**config.mk**
```make
export PLATFORM = asap7
export DESIGN_NAME = skewed_address_generator
export DESIGN_NICKNAME = d
export VERILOG_FILES = /design/src/rtl/skewed_address_generator_pkg.sv /design/src/rtl/skewed_address_generator_lane.sv /design/src/rtl/skewed_address_generator.sv
export SDC_FILE = /design/constraint.sdc
export NUM_CORES = 1
export LEC_CHECK = 0
export ABC_AREA = 0
export BUFFER_PORTS_ARGS = -buffer_cell BUFx3_ASAP7_75t_R
export CORE_AREA = 1 1 36.4 36.6
export CORNER = BC
export DETAILED_ROUTE_END_ITERATION = 8
export DIE_AREA = 0 0 37.4 37.6
export HOLD_SLACK_MARGIN = 12.0
export PLACE_DENSITY = 0.65
export SLEW_MARGIN = 20
export SYNTH_ARGS = -nofsm -noshare
export SYNTH_HDL_FRONTEND = slang
export SYNTH_SLANG_ARGS = --single-unit
```
**constraint.sdc**
```tcl
# times in ps, capacitances in fF
create_clock -name clk -period 610 [get_ports clk]
set_input_delay 30.5 -clock clk [delete_from_list [all_inputs] [get_ports clk]]
set_output_delay 30.5 -clock clk [all_outputs]
set_load 0.5 [all_outputs]
```
**src/rtl/skewed_address_generator_pkg.sv**
```systemverilog
`default_nettype none
//------------------------------------------------------------------------------
// Module      : agen_pkg
// Description : Shared constants and FSM encoding for the skewed address
//               generator and its lanes.
// Revision    : 1.0 - initial release
//------------------------------------------------------------------------------
package agen_pkg;

   // Lane base selection: shared base or base + n*row_stride
   localparam logic MODE_SHARED  = 1'b0;
   localparam logic MODE_STRIDED = 1'b1;

   // Controller states
   typedef enum logic [1:0] {
      ST_IDLE  = 2'd0,
      ST_RUN   = 2'd1,
      ST_DRAIN = 2'd2
   } agen_state_t;

endpackage
`default_nettype wire

```
**src/rtl/skewed_address_generator_lane.sv**
```systemverilog
`default_nettype none
//------------------------------------------------------------------------------
// Module      : agen_lane
// Description : One operand-buffer lane. Delays the enable from the previous
//               lane by one cycle, counts the per-transfer offset and adds it
//               to the lane base latched when the descriptor is accepted.
// Revision    : 1.0 - initial release
//------------------------------------------------------------------------------
module agen_lane
   import agen_pkg::*;
#(
   parameter int ADDR_WIDTH = 16
) (
   input  logic                  clk,
   input  logic                  reset,
   input  logic                  stall,
   input  logic                  load,
   input  logic [ADDR_WIDTH-1:0] base_in,
   input  logic                  en_in,
   output logic                  en_chain,
   output logic                  enable,
   output logic [ADDR_WIDTH-1:0] address
);

   logic                  r_en;
   logic [ADDR_WIDTH-1:0] r_off;
   logic [ADDR_WIDTH-1:0] r_base;

   // Skew register, offset counter and lane base; everything freezes on stall
   always_ff @(posedge clk) begin
      if (reset) begin
         r_en   <= 1'b0;
         r_off  <= '0;
         r_base <= '0;
      end else if (!stall) begin
         if (load) begin
            r_base <= base_in;
         end
         r_en  <= en_in;
         // Offset is 0 in the first enabled cycle and steps once per issue
         r_off <= r_en ? r_off + ADDR_WIDTH'(1) : '0;
      end
   end

   // The raw enable feeds the next lane so a stall does not break the skew
   assign en_chain = r_en;

   // Stall masks the read enable in the same cycle it is raised
   assign enable   = r_en & ~stall;

   // Address is a sum of registers only; idle lanes present zero
   assign address  = r_en ? (r_base + r_off) : '0;

endmodule
`default_nettype wire

```
**src/rtl/skewed_address_generator.sv**
```systemverilog
`default_nettype none
//------------------------------------------------------------------------------
// Module      : skewed_address_generator
// Description : Accepts one transfer descriptor and drives ARRAY_N operand
//               buffer lanes with diagonally skewed read enables and
//               per-lane incrementing addresses. Signals its own completion.
// Revision    : 1.0 - initial release
//------------------------------------------------------------------------------
module skewed_address_generator
   import agen_pkg::*;
#(
   parameter int ADDR_WIDTH        = 16,
   parameter int ARRAY_N           = 8,
   parameter int LEN_WIDTH         = 16,
   parameter int CONCAT_ADDR_WIDTH = ADDR_WIDTH * ARRAY_N
) (
   input  logic                         clk,
   input  logic                         reset,
   input  logic                         cfg_valid,
   output logic                         cfg_ready,
   input  logic [ADDR_WIDTH-1:0]        cfg_base_addr,
   input  logic [LEN_WIDTH-1:0]         cfg_length,
   input  logic [$clog2(ARRAY_N):0]     cfg_num_rows,
   input  logic                         cfg_mode,
   input  logic [ADDR_WIDTH-1:0]        cfg_row_stride,
   input  logic                         stall,
   output logic [CONCAT_ADDR_WIDTH-1:0] address,
   output logic [ARRAY_N-1:0]           enable,
   output logic                         busy,
   output logic                         done
);

   localparam int ROW_W = $clog2(ARRAY_N) + 1;

   agen_state_t          r_state;
   agen_state_t          w_state_next;
   logic [LEN_WIDTH-1:0] r_len;
   logic [LEN_WIDTH-1:0] r_cnt;
   logic [LEN_WIDTH-1:0] w_cnt_next;
   logic [ROW_W-1:0]     r_rows;
   logic [ROW_W-1:0]     r_drain;
   logic [ROW_W-1:0]     w_drain_next;
   logic                 r_done;
   logic                 w_done_next;
   logic                 w_issue;
   logic                 w_accept;
   logic [ROW_W-1:0]     w_rows_eff;
   logic [ADDR_WIDTH-1:0] w_step;
   logic [ARRAY_N-1:0]   w_lane_en_in;
   logic [ARRAY_N-1:0]   w_lane_chain;

   // Requested rows beyond the physical array are clamped to ARRAY_N
   assign w_rows_eff = (cfg_num_rows > ROW_W'(ARRAY_N)) ? ROW_W'(ARRAY_N) : cfg_num_rows;

   // Per-row base increment; zero in shared mode so every lane starts at base
   assign w_step     = (cfg_mode == MODE_STRIDED) ? cfg_row_stride : '0;

   // Descriptors are only taken while idle and not frozen
   assign cfg_ready  = (r_state == ST_IDLE) & ~stall;
   assign w_accept   = cfg_valid & cfg_ready;
   assign busy       = (r_state != ST_IDLE);
   assign done       = r_done;

   // Descriptor registers: transfer length and clamped row count
   always_ff @(posedge clk) begin
      if (reset) begin
         r_len  <= '0;
         r_rows <= '0;
      end else if (w_accept) begin
         r_len  <= cfg_length;
         r_rows <= w_rows_eff;
      end
   end

   // FSM state, issue counter, drain counter and done pulse
   always_ff @(posedge clk) begin
      if (reset) begin
         r_state <= ST_IDLE;
         r_cnt   <= '0;
         r_drain <= '0;
         r_done  <= 1'b0;
      end else if (stall) begin
         r_done  <= 1'b0;
      end else begin
         r_state <= w_state_next;
         r_cnt   <= w_cnt_next;
         r_drain <= w_drain_next;
         r_done  <= w_done_next;
      end
   end

   // Next-state logic; w_issue requests a lane-0 issue in the following cycle
   always_comb begin
      w_state_next = r_state;
      w_cnt_next   = r_cnt;
      w_drain_next = r_drain;
      w_done_next  = 1'b0;
      w_issue      = 1'b0;
      case (r_state)
         ST_IDLE: begin
            if (w_accept) begin
               if ((cfg_length == '0) || (w_rows_eff == '0)) begin
                  w_done_next = 1'b1;
               end else begin
                  w_issue      = 1'b1;
                  w_cnt_next   = '0;
                  w_state_next = ST_RUN;
               end
            end
         end
         ST_RUN: begin
            // r_cnt is the index of the issue lane 0 performs this cycle
            if (r_cnt == (r_len - LEN_WIDTH'(1))) begin
               if (r_rows == ROW_W'(1)) begin
                  w_done_next  = 1'b1;
                  w_state_next = ST_IDLE;
               end else begin
                  w_drain_next = r_rows - ROW_W'(2);
                  w_state_next = ST_DRAIN;
               end
            end else begin
               w_issue    = 1'b1;
               w_cnt_next = r_cnt + LEN_WIDTH'(1);
            end
         end
         ST_DRAIN: begin
            if (r_drain == '0) begin
               w_done_next  = 1'b1;
               w_state_next = ST_IDLE;
            end else begin
               w_drain_next = r_drain - ROW_W'(1);
            end
         end
         default: begin
            w_state_next = ST_IDLE;
         end
      endcase
   end

   for (genvar n = 0; n < ARRAY_N; n++) begin : g_lane
      logic [ADDR_WIDTH-1:0] w_base;

      if (n == 0) begin : g_head
         assign w_base          = cfg_base_addr;
         assign w_lane_en_in[n] = w_issue;
      end else begin : g_tail
         logic r_act;

         // Lane participation flag, captured with the descriptor
         always_ff @(posedge clk) begin
            if (reset) begin
               r_act <= 1'b0;
            end else if (w_accept) begin
               r_act <= (ROW_W'(n) < w_rows_eff);
            end
         end

         // Constant-coefficient product evaluated only at latch time
         assign w_base          = cfg_base_addr + (ADDR_WIDTH'(n) * w_step);
         assign w_lane_en_in[n] = w_lane_chain[n-1] & r_act;
      end

      agen_lane #(
         .ADDR_WIDTH (ADDR_WIDTH)
      ) u_lane (
         .clk      (clk),
         .reset    (reset),
         .stall    (stall),
         .load     (w_accept),
         .base_in  (w_base),
         .en_in    (w_lane_en_in[n]),
         .en_chain (w_lane_chain[n]),
         .enable   (enable[n]),
         .address  (address[n*ADDR_WIDTH +: ADDR_WIDTH])
      );
   end

endmodule
`default_nettype wire

```
==> results of run 1 <==
[registers in the layout (all words and copies together), names as in the netlist]
register / count
r_drain: 4
g_lane.u_lane.en_chain: 8
r_state: 2
r_len: 16
g_lane.g_tail.r_act: 6
r_cnt: 16
g_lane.u_lane.r_off: 128
g_lane.u_lane.r_base: 118
r_rows: 4
done: 1
[power by group through the flow]
stage	Clock [uW]	Sequential, uW	Combinational, uW
final	628	858	849
after global routing	655	860	879
after CTS	635	859	845
after detailed placement	0	882	827
after global placement	0	882	824
after floorplan	0	852	765
[cells by family (layout without fill, tap and decap cells)]
| logic type | count (synthesis) | in the layout | synth area share, % |
|---|---|---|---|
| and+or+nand+nor | 1099 | 1099 | 22.9 |
| DFF | 303 | 303 | 20.3 |
| buffers and inverters | 548 | 595 | 7.60 |
| xor gates and xnor gates | 453 | 453 | 16.7 |
| adders and majority gates | 212 | 212 | 7.37 |
| AOI/OAI and AO/OA | 948 | 948 | 25.1 |
[layout make-up]
class	instances	area, um^2
clock buffer	29	7.29
tap	328	9.56
timing repair buffer	318	27.4
sequential	303	88.4
fill	5989	794
multi-input combinational	2712	313
clock inverter	4	0.612
inverter	244	10.7
[how the worst max path moves through the flow]
stage | start | end | slack [ps]
6_report | g_lane[3].u_lane.r_base[0] | address[63] | 71
5_1_grt | g_lane[2].u_lane.r_base[0] | address[79] | 49
4_1_cts | g_lane[3].u_lane.r_base[0] | address[63] | 65
3_5_place_dp | cfg_mode | g_lane[5].u_lane.r_base[14] | 125
3_3_place_gp | cfg_mode | g_lane[5].u_lane.r_base[14] | 128
2_1_floorplan | cfg_mode | g_lane[7].u_lane.r_base[14] | 18
[Yosys cell counts, drive strengths merged (61+ instances only)]
master  count  area share [%]
OR3       135             2.7
MAJ       154             4.6
AND2      271             5.5
NOR2       86             1.7
OAI21      61             1.6
DFFHQN    303              20
OA21      100             2.3
OR4        95             2.2
OA211     182             4.9
BUF       304             5.1
AOI21     138             3.7
XNOR2     282              10
AND3      121             2.4
OR2        96             1.9
INV       244             2.5
AO21      257             5.2
XOR2      171             6.3
NAND2     250             5.0
[through the flow]
step	setup slack [ps]	area [um^2]	hold slack, ps	util [%]	cells
finish	71.1	457	16.5	36.6	3938
global route	49.1	457	12.2	36.6	3938
CTS	64.5	457	12.3	36.5	3936
detailed placement	125	441	45.7	35.3	3800
global placement	128	441	45.7	35.3	3800
floorplan	17.8	435	41.6	-	3563
[critical path, stage by stage, from the launching register on]
cell and delay, ps:
DFFHQNx1 81, NOR2x1 23, FAx1 23, INVx1 15, FAx1 22, MAJx2 25, OA21x2 12, OA222x2 26
OR5x1 34, AO32x1 20, OA211x2 31, MAJx2 22, MAJx2 21, AO221x1 26, AND3x1 14, OA21x2 16
BUFx3 13
[per-layer routing]
layer / GRT usage (%) / vias to the layer above / wire length, um
M1: - / 12256 / -
M2: 22.3 / 18127 / 4370
M3: 17.3 / 1631 / 5030
M4: 2.19 / 162 / 1070
M5: 1.08 / 0 / 180
M6: 0 / 0 / 0
M7: 0 / - / 0
[timing repair]
| item | CTS | global route |
|---|---|---|
| gates resized for setup | 0 | 0 |
| endpoints found under the hold margin | 63 | 0 |
| hold buffers | 103 | 0 |
==> metrics.md, run 1 <==
| Metric | Value |
|---|---|
| Status | finished, final reports clean |
| Synthesized area | 435 um^2 |
| Distinct cells, synth | 48 |
| Commonest non-fill, non-tap cells in the layout | DFFHQNx1, XNOR2x2, AND2x2 |
| Pint | 1600 uW |
| Max-cap violations | 0 |
| LEAKAGE | 0.328 uW |
| CTS tree | built |
| Clock sinks | 303 |
| RR Startpoint | r_state[1] |
| Final Slew Violations | 0 |
| Cell depth of the worst flop-to-flop path | 6 |
| Clock Tree Buf Depth | 3 |
| Crit-path max FO | 10 |
| Psw | 736 uW |
| CP arrival | 508 ps |
| Die Footprint | 1410 um^2 |
| Slew margin rel. | 41.5% |
| Combinational share of power | 36.4% |
| Final Skew | 7.76 ps |
| Main flop type after synthesis | DFFHQNx1 |
| Max Fclk | 1860 MHz |
| Syn Nets | 3678 |
| Share of flip-flops with an asynchronous set or reset | 0% |
| Hold Path End | g_lane[0].u_lane.r_base[15] |
| Startpoint types | register |
| Worst-margin pin slew | 187 ps |
| PD cells | 5110 nW/um^2 |
| Worst setup EP type | output port |
| Hold Crit Depth | 4 |
| Starting density of the core | 34.8% |
| H-tree Lvls | 1 |
| Post-synthesis cell count | 3563 |
| Vias per cell | 8.17 |
| Postcts setup bufs | 0 |
| I/O Pins | 196 |
| Std-Cell Core Area | 1250 um^2 |
| Worst R2R End | g_lane[6].u_lane.r_base[2] |
| TritonCTS Buffers | 19 |
| Vias in the first global route | 27881 |
| Initial DRC count | 722 |
| Switching share of power | 31.5% |
| Clk root buf | BUFx8 |
| Row cnt | 131 |
| Worst vdd ir | 2630 uV |
| ANT cells | 0 |
| Die Ht | 37.6 um |
| Most common cell after layout, fill and taps aside | DFFHQNx1 |
| Post-layout min period | 539 ps |
| WS Path Type | reg -> out |
| RSZ-0062 raised after global routing | false |
| Largest net degree at the start of global routing | 112 |
| Antenna Nets Post-Route | 0 |
| Drt pass-1 iters | 4 |
| Sequential-to-total area share from yosys stat | 20.3% |
| Final HPWL DP | 7960 um |
| Routed vias | 32176 |
| WL final | 10700 um |
| Drt drc | 0 |
| Nets | 3713 |
| Total Routing Usage GR | 8.82% |
| Worst hold path startpoint | cfg_base_addr[15] |
| Total power | 2330 uW |
| Final Setup Violations | 0 |
| Critical Path RT | 580 ps |
| Worst-Skew Late Latency | 72 ps |
| Clock share of power | 26.9% |
| DR WL/cell | 2.70 um |
| Yosys warns | 1 |
| Yosys reg bits | 303 |
| I/O Buffers | 195 |
| Clk slew on worst S/H paths | 14 ps |
| Syn-to-layout area delta | 5.19% |
| RePlAce Congestion | 0.580 |
| Final Hold Viols | 0 |
| Die width | 37.4 um |
| R2r setup slk | 223 ps |
| Share of layout cells above drive strength 1 | 46.4% |
| Avg Cell Area, Syn | 0.122 um^2 |
| First-pass GRT wire length | 15900 um |
| Reg power frac | 36.7% |
| Setup tns final | 0 ps |
| Total gr overflow | 0 |
| Tcrit/Tclk final | 88.3% |
| Worst min-delay path class | in -> reg |
(Power assumes the default switching activity.)
==> inputs of run 2 (changes only) <==
RECOVER_POWER = 100   (was not set)
==> metrics.md, run 2 (synthesized netlist as in run 1, its figures left out) <==
| Metric | Value |
|---|---|
| Status | finished, final reports clean (unchanged) |
| PD cells | 5140 nW/um^2 (was 5110 nW/um^2) |
| Resized cells post-CTS | 0 (unchanged) |
| Starting density of the core | 34.8% (unchanged) |
| Psw | 735 uW (was 736 uW) |
| Die width | 37.4 um (unchanged) |
| Postcts setup bufs | 0 (unchanged) |
| Slew margin rel. | 12.9% (was 41.5%) |
| RSZ-0062 raised after global routing | false (unchanged) |
| Row cnt | 131 (unchanged) |
| Share of layout cells above drive strength 1 | 46.3% (was 46.4%) |
| Worst-margin pin slew | 279 ps (was 187 ps) |
| Worst-Skew Late Latency | 72 ps (about the same) |
| Most common cell after layout, fill and taps aside | DFFHQNx1 (unchanged) |
| Register bank with the most flops | g_lane.u_lane.r_off (unchanged) |
| I/O Pins | 196 (unchanged) |
| Post-layout min period | 541 ps (was 539 ps) |
| LEAKAGE | 0.322 uW (was 0.328 uW) |
| Routed vias | 32095 (was 32176) |
| Pint | 1600 uW (about the same) |
| Antenna Nets Post-Route | 0 (unchanged) |
| Vias per cell | 8.15 (was 8.17) |
| H-tree Lvls | 1 (unchanged) |
| Largest register FFs | 128 (unchanged) |
| Switching share of power | 31.5% (about the same) |
| Biggest regs | g_lane.u_lane.r_off (128), g_lane.u_lane.r_base (118) (unchanged) |
| CP arrival | 511 ps (was 508 ps) |
| Die Ht | 37.6 um (unchanged) |
| Syn-to-layout area delta | 4.40% (was 5.19%) |
| M4 wire length | 1060 um (was 1070 um) |
| RePlAce Congestion | 0.580 (unchanged) |
| Drt drc | 0 (unchanged) |
| Clock share of power | 26.9% (about the same) |
| Max-cap violations | 0 (unchanged) |
| Critical Path RT | 580 ps (about the same) |
| Total gr overflow | 0 (unchanged) |
| Vias in the first global route | 27881 (unchanged) |
| Worst vdd ir | 2630 uV (about the same) |
| Clock sinks | 303 (unchanged) |
| Final Skew | 8.14 ps (was 7.76 ps) |
| Final HPWL DP | 7960 um (unchanged) |
| Commonest non-fill, non-tap cells in the layout | DFFHQNx1, XNOR2x2, AND2x2 (unchanged) |
| Non-Filler Instances | 3938 (unchanged) |
| Total Routing Usage GR | 8.82% (unchanged) |
| DR WL/cell | 2.71 um (was 2.70 um) |
| ANT cells | 0 (unchanged) |
| Tcrit/Tclk final | 88.7% (was 88.3%) |
| Wl on M2 | 4400 um (was 4370 um) |
| Die Footprint | 1410 um^2 (unchanged) |
| Nets | 3713 (unchanged) |
| Final Slew Violations | 0 (unchanged) |
| Clock Tree Buf Depth | 3 (unchanged) |
| Initial DRC count | 712 (was 722) |
| M3 wire length | 5040 um (was 5030 um) |
| TritonCTS Buffers | 19 (unchanged) |
| Max Fclk | 1850 MHz (was 1860 MHz) |
| Std-Cell Core Area | 1250 um^2 (unchanged) |
| Clk slew on worst S/H paths | 14 ps (about the same) |
| WL final | 10700 um (about the same) |
| Worst min-delay path class | in -> reg (unchanged) |
| WS Path Type | reg -> out (unchanged) |
| CTS tree | built (unchanged) |
| Crit-path max FO | 10 (unchanged) |
| Largest net degree at the start of global routing | 112 (unchanged) |
| Final Hold Viols | 0 (unchanged) |
| Startpoint types | register (unchanged) |
| Clk root buf | BUFx8 (unchanged) |
| Setup tns final | 0 ps (unchanged) |
| Worst setup EP type | output port (unchanged) |
| Final Setup Violations | 0 (unchanged) |
| Filler instances | 6024 (was 5989) |
| I/O Buffers | 195 (unchanged) |
| Combinational share of power | 36.3% (was 36.4%) |
| Reg power frac | 36.8% (was 36.7%) |
| Placed cells | 3800 (unchanged) |
| First-pass GRT wire length | 15900 um (unchanged) |
| Drt pass-1 iters | 4 (unchanged) |
==> run 2: cell types whose count changed in the layout (fill, tap and decap cells not counted), moves of 2 or more <==
cell and delta:
BUFx6f -5, BUFx16f -2, AND5x1 +2, BUFx3 -147
AND5x2 -2, BUFx2 +155
==> run 2: critical path, cell delays in order (launching register included) <==
cell and delay [ps]:
DFFHQNx1 82, NOR2x1 23, FAx1 23, INVx1 15
FAx1 22, MAJx2 25, OA21x2 12, OA222x2 27
OR5x1 34, AO32x1 20, OA211x2 31, MAJx2 22
MAJx2 21, AO221x1 26, AND3x1 14, OA21x2 16
BUFx2 13
==> run 2: per-stage QoR <==
| step | setup WS, ps | hold WS, ps | util, % | total power (uW) | cell area (um^2) |
|---|---|---|---|---|---|
| floorplan | 17.8 | 41.6 | - | 1620 | 435 |
| global placement | 128 | 45.7 | 35.3 | 1710 | 441 |
| detailed placement | 125 | 45.7 | 35.3 | 1710 | 441 |
| CTS | 64.5 | 12.3 | 36.5 | 2340 | 457 |
| global route | 48.3 | 12.2 | 36.3 | 2390 | 454 |
| finish | 68.9 | 17.2 | 36.3 | 2330 | 454 |
==> run 2: final timing paths <==
path,from,to,slack (ps),cells after the start
hold reg to reg,r_drain[2],r_drain[2],46,1
hold / removal,cfg_base_addr[15],g_lane[0].u_lane.r_base[15],17,4
setup reg to reg,r_state[1],g_lane[6].u_lane.r_base[2],121,6
setup / recovery,g_lane[3].u_lane.r_base[0],address[63],69,16
==> run 2: area by class of cell <==
| type | count | area [um^2] | share of cell area, % |
|---|---|---|---|
| Multi-Input combinational cell | 2712 | 313 | 69.0 |
| Sequential cell | 303 | 88.4 | 19.5 |
| Timing Repair Buffer | 318 | 24.3 | 5.36 |
| Inverter | 244 | 10.7 | 2.36 |
| Tap cell | 328 | 9.56 | 2.11 |
| Clock buffer | 29 | 7.29 | 1.61 |
| Clock inverter | 4 | 0.612 | 0.135 |
==> run 2: power groups by stage <==
stage               clock (uW)  combinational [uW]  sequential, uW
floorplan                    0                 765             852
global placement             0                 824             882
detailed placement           0                 827             882
CTS                        635                 845             859
global route               655                 878             860
finish                     629                 847             858
==> run 2: timing repair <==
item | in CTS | in global routing
setup endpoints to repair | 0 | 0
hold endpoints to repair | 63 | 0
hold buffers | 103 | 0
==> run 2: metal layers <==
| metal | GRT usage (%) | part of all wire [%] | vias to the layer above |
|---|---|---|---|
| M7 | 0 | 0 | - |
| M6 | 0 | 0 | 0 |
| M5 | 1.08 | 1.5 | 0 |
| M4 | 2.19 | 9.9 | 157 |
| M3 | 17.3 | 47 | 1589 |
| M2 | 22.3 | 41 | 18091 |
| M1 | - | - | 12258 |
==> inputs of run 3 (changes only) <==
ABC_AREA = 1   (was 0)
CORE_AREA = 1 1 35.7 35.9   (was 1 1 36.4 36.6)
DIE_AREA = 0 0 36.7 36.9   (was 0 0 37.4 37.6)
GPL_TIMING_DRIVEN = 0   (was not set)
PLACE_DENSITY = 0.66   (was 0.65)
==> metrics.md, run 3 <==
| Metric | Value |
|---|---|
| Synthesized area | 418 um^2 (was 435 um^2) |
| Clock sinks | 303 (unchanged) |
| Synth top area share | 21.1% (was 20.3%) |
| ANT cells | 0 (unchanged) |
| Routed vias | 32560 (was 32095) |
| LEAKAGE | 0.311 uW (was 0.322 uW) |
| Min Hold Slack | 17.4 ps (was 17.2 ps) |
| Final Skew | 7.43 ps (was 8.14 ps) |
| Syn-to-layout area delta | 9.30% (was 4.40%) |
| CP max-delay cell | DFFHQNx1 (unchanged) |
| H-tree Lvls | 1 (unchanged) |
| Area contributors post-synth | DFFHQNx1, NOR2x1, AOI21x1 (was DFFHQNx1, XNOR2x2, XOR2x2) |
| Tcrit/Tclk final | 70.8% (was 88.7%) |
| Drt drc | 0 (unchanged) |
| Total Routing Usage GR | 9.82% (was 8.82%) |
| Starting density of the core | 34.9% (was 34.8%) |
| Final HPWL DP | 9320 um (was 7960 um) |
| Antenna Nets Post-Route | 0 (unchanged) |
| WL final | 11400 um (was 10700 um) |
| Largest register FFs | 128 (unchanged) |
| Crit-path max FO | 7 (was 10) |
| Nets | 4153 (was 3713) |
| RePlAce Congestion | 0.615 (was 0.580) |
| Count leader, synth | INVx1 (was DFFHQNx1) |
| Clock Tree Buf Depth | 3 (unchanged) |
| Vias in the first global route | 28584 (was 27881) |
| Die Ht | 36.9 um (was 37.6 um) |
| Post-synthesis cell count | 3729 (was 3563) |
| Critical Path RT | 580 ps (about the same) |
| Critical Path, Cell by Cell | BUFx2 > NOR2x1 > FAx1 > INVx1 > FAx1 > INVx1 > NAND2x1 > AND3x1 > OA211x2 > NOR2x1 > AND3x1 > OAI21x1 > NAND2x1 > AOI21x1 > OAI21x1 > AOI21x1 > BUFx2 (was NOR2x1 > FAx1 > INVx1 > FAx1 > MAJx2 > OA21x2 > OA222x2 > OR5x1 > AO32x1 > OA211x2 > MAJx2 > MAJx2 > AO221x1 > AND3x1 > OA21x2 > BUFx2) |
| Status | finished, final reports clean (unchanged) |
| Worst min-delay path class | in -> reg (unchanged) |
| Final Slew Violations | 0 (unchanged) |
| Clk slew on worst S/H paths | 15 ps (was 14 ps) |
| Share of flip-flops with an asynchronous set or reset | 0% (unchanged) |
| M3 wire length | 5690 um (was 5040 um) |
| Max Fclk | 2320 MHz (was 1850 MHz) |
| Most common cell after layout, fill and taps aside | INVx1 (was DFFHQNx1) |
| Commonest non-fill, non-tap cells in the layout | INVx1, NOR2x1, BUFx2 (was DFFHQNx1, XNOR2x2, AND2x2) |
| Die Footprint | 1350 um^2 (was 1410 um^2) |
| Buffers & Inverters on Critical Path | 4 (was 2) |
| Startpoint types | register (unchanged) |
| Row cnt | 128 (was 131) |
| Initial DRC count | 653 (was 712) |
| TritonCTS Buffers | 19 (unchanged) |
| WS Path Type | reg -> out (unchanged) |
| M4 wire length | 1070 um (was 1060 um) |
| CP arrival | 401 ps (was 511 ps) |
| Main flop type after synthesis | DFFHQNx1 (unchanged) |
| Biggest regs | g_lane.u_lane.r_off (128), g_lane.u_lane.r_base (118) (unchanged) |
| Setup tns final | 0 ps (unchanged) |
| I/O Pins | 196 (unchanged) |
| Die width | 36.7 um (was 37.4 um) |
| Max-cap violations | 0 (unchanged) |
| Vias per cell | 7.45 (was 8.15) |
| Worst setup EP type | output port (unchanged) |
| Biggest cell delay along the critical path | 36 ps (was 82 ps) |
| Yosys reg bits | 303 (unchanged) |
| Largest net degree at the start of global routing | 25 (was 112) |
| PD cells | 5270 nW/um^2 (was 5140 nW/um^2) |
| Yosys warns | 1 (unchanged) |
| First-pass GRT wire length | 16600 um (was 15900 um) |
| Share of layout cells above drive strength 1 | 34.0% (was 46.3%) |
| Final Setup Violations | 0 (unchanged) |
| Register bank with the most flops | g_lane.u_lane.r_off (unchanged) |
| I/O Buffers | 191 (was 195) |
| Worst-Skew Late Latency | 71 ps (was 72 ps) |
| CP delay by family, top | simple AND/OR/NAND/NOR gates (was compound AO/OA/AOI/OAI gates) |
| Total gr overflow | 0 (unchanged) |
| Wl on M2 | 4390 um (was 4400 um) |
| Post-synth top cells | INVx1, NOR2x1, AOI21x1 (was DFFHQNx1, BUFx2, XNOR2x2) |
| Post-layout min period | 432 ps (was 541 ps) |
| Drt pass-1 iters | 5 (was 4) |
| CTS tree | built (unchanged) |
| Cell taking the most area after synthesis | DFFHQNx1 (unchanged) |
| Worst vdd ir | 2650 uV (was 2630 uV) |
| Avg Cell Area, Syn | 0.112 um^2 (was 0.122 um^2) |
| Distinct cells, synth | 40 (was 48) |
| RSZ-0062 raised after global routing | false (unchanged) |
| Worst-margin pin slew | 106 ps (was 279 ps) |
| Sequential-to-total area share from yosys stat | 21.1% (was 20.3%) |
| Clk root buf | BUFx8 (unchanged) |
| Std-Cell Core Area | 1200 um^2 (was 1250 um^2) |
| Slew margin rel. | 66.9% (was 12.9%) |
| Final Hold Viols | 0 (unchanged) |
| DR WL/cell | 2.61 um (was 2.71 um) |
| Syn Nets | 3844 (was 3678) |
-- run 3: changes by cell type after synthesis, moves of 56 or more --
cell and change:
AOI21x1 +173, BUFx2 -164, INVx1 +329, MAJx2 -140, NOR2x1 +345, OA211x2 -103, OA21x2 +93, OAI21x1 +59
OR2x2 -69, OR3x1 -128, OR4x1 -82, XNOR2x2 -198, XOR2x2 +56
-- run 3: through the flow --
stage                     instance area (um^2)  total power (uW)  util (%)  worst slack [ps]  std cells
after floorplan                            418              1640         -               228       3729
after global placement                     444              1760      37.1               186       4241
after detailed placement                   444              1770      37.1               186       4241
after CTS                                  460              2410      38.4               175       4371
after global routing                       457              2460      38.2               155       4371
final                                      457              2410      38.2               178       4371
-- run 3: area by class of cell --
class                   instances  area, um^2
clock buffers                  26        7.22
inverters                     581        25.5
clock inverters                 7        1.22
fillers                      6027         741
well taps                     321        9.36
multi-input cells            2700         293
flip-flops and latches        303        88.4
repair buffers                288        21.7
plain buffers                 145        10.9
-- run 3: path summary, 6_finish.rpt --
check        cells after the start  slack, ps                    endpoint                        from
min reg2reg                      1         40  g_lane[2].u_lane.r_base[6]  g_lane[2].u_lane.r_base[6]
min                              5         17  g_lane[4].u_lane.r_base[4]            cfg_base_addr[4]
max reg2reg                     14        243                   r_cnt[15]                    r_len[0]
max                             17        178                 address[77]  g_lane[2].u_lane.r_base[0]
-- run 3: where the power goes --
part	internal (uW)	switching (uW)
clock network	345	306
logic	430	495
registers	793	39.8
total	1570	840
-- run 3: logic make-up (layout without fill, tap and decap cells) --
logic type | after synthesis | in the layout | synth area share, %
compound gates | 1131 | 1131 | 29.2
buf+inv | 726 | 1047 | 8.82
fa+ha+maj | 72 | 72 | 3.27
flops | 303 | 303 | 21.1
simple gates | 1188 | 1188 | 25.8
xor+xnor | 309 | 309 | 11.8
-- run 3: worst reg2reg max path, stage by stage, from the launching register on --
cell      delay, ps
DFFHQNx1         48
NAND2x1          25
NOR2x1           28
NAND3x2          25
NOR3x1           26
NAND3x1          30
AOI21x1          18
INVx1            11
AOI21x1          10
NAND3x1          17
OAI21x1          14
AOI21x1          34
BUFx2            41
NAND2x1          15
AOI21x1          10
-- run 3: routing by layer --
metal,up-vias,track usage [%],part of all wire [%]
M5,0,1.42,2.1
M3,1712,21.0,50
M4,182,1.85,9.4
M7,-,0,0
M6,0,0,0
M1,12569,-,-
M2,18097,23.1,39
-- run 3: what timing repair did --
action,in CTS,in global routing
setup buffers,0,0
endpoints found under the setup margin,0,0
gates resized for setup,0,0
hold endpoints to repair,49,0
hold buffers,97,0
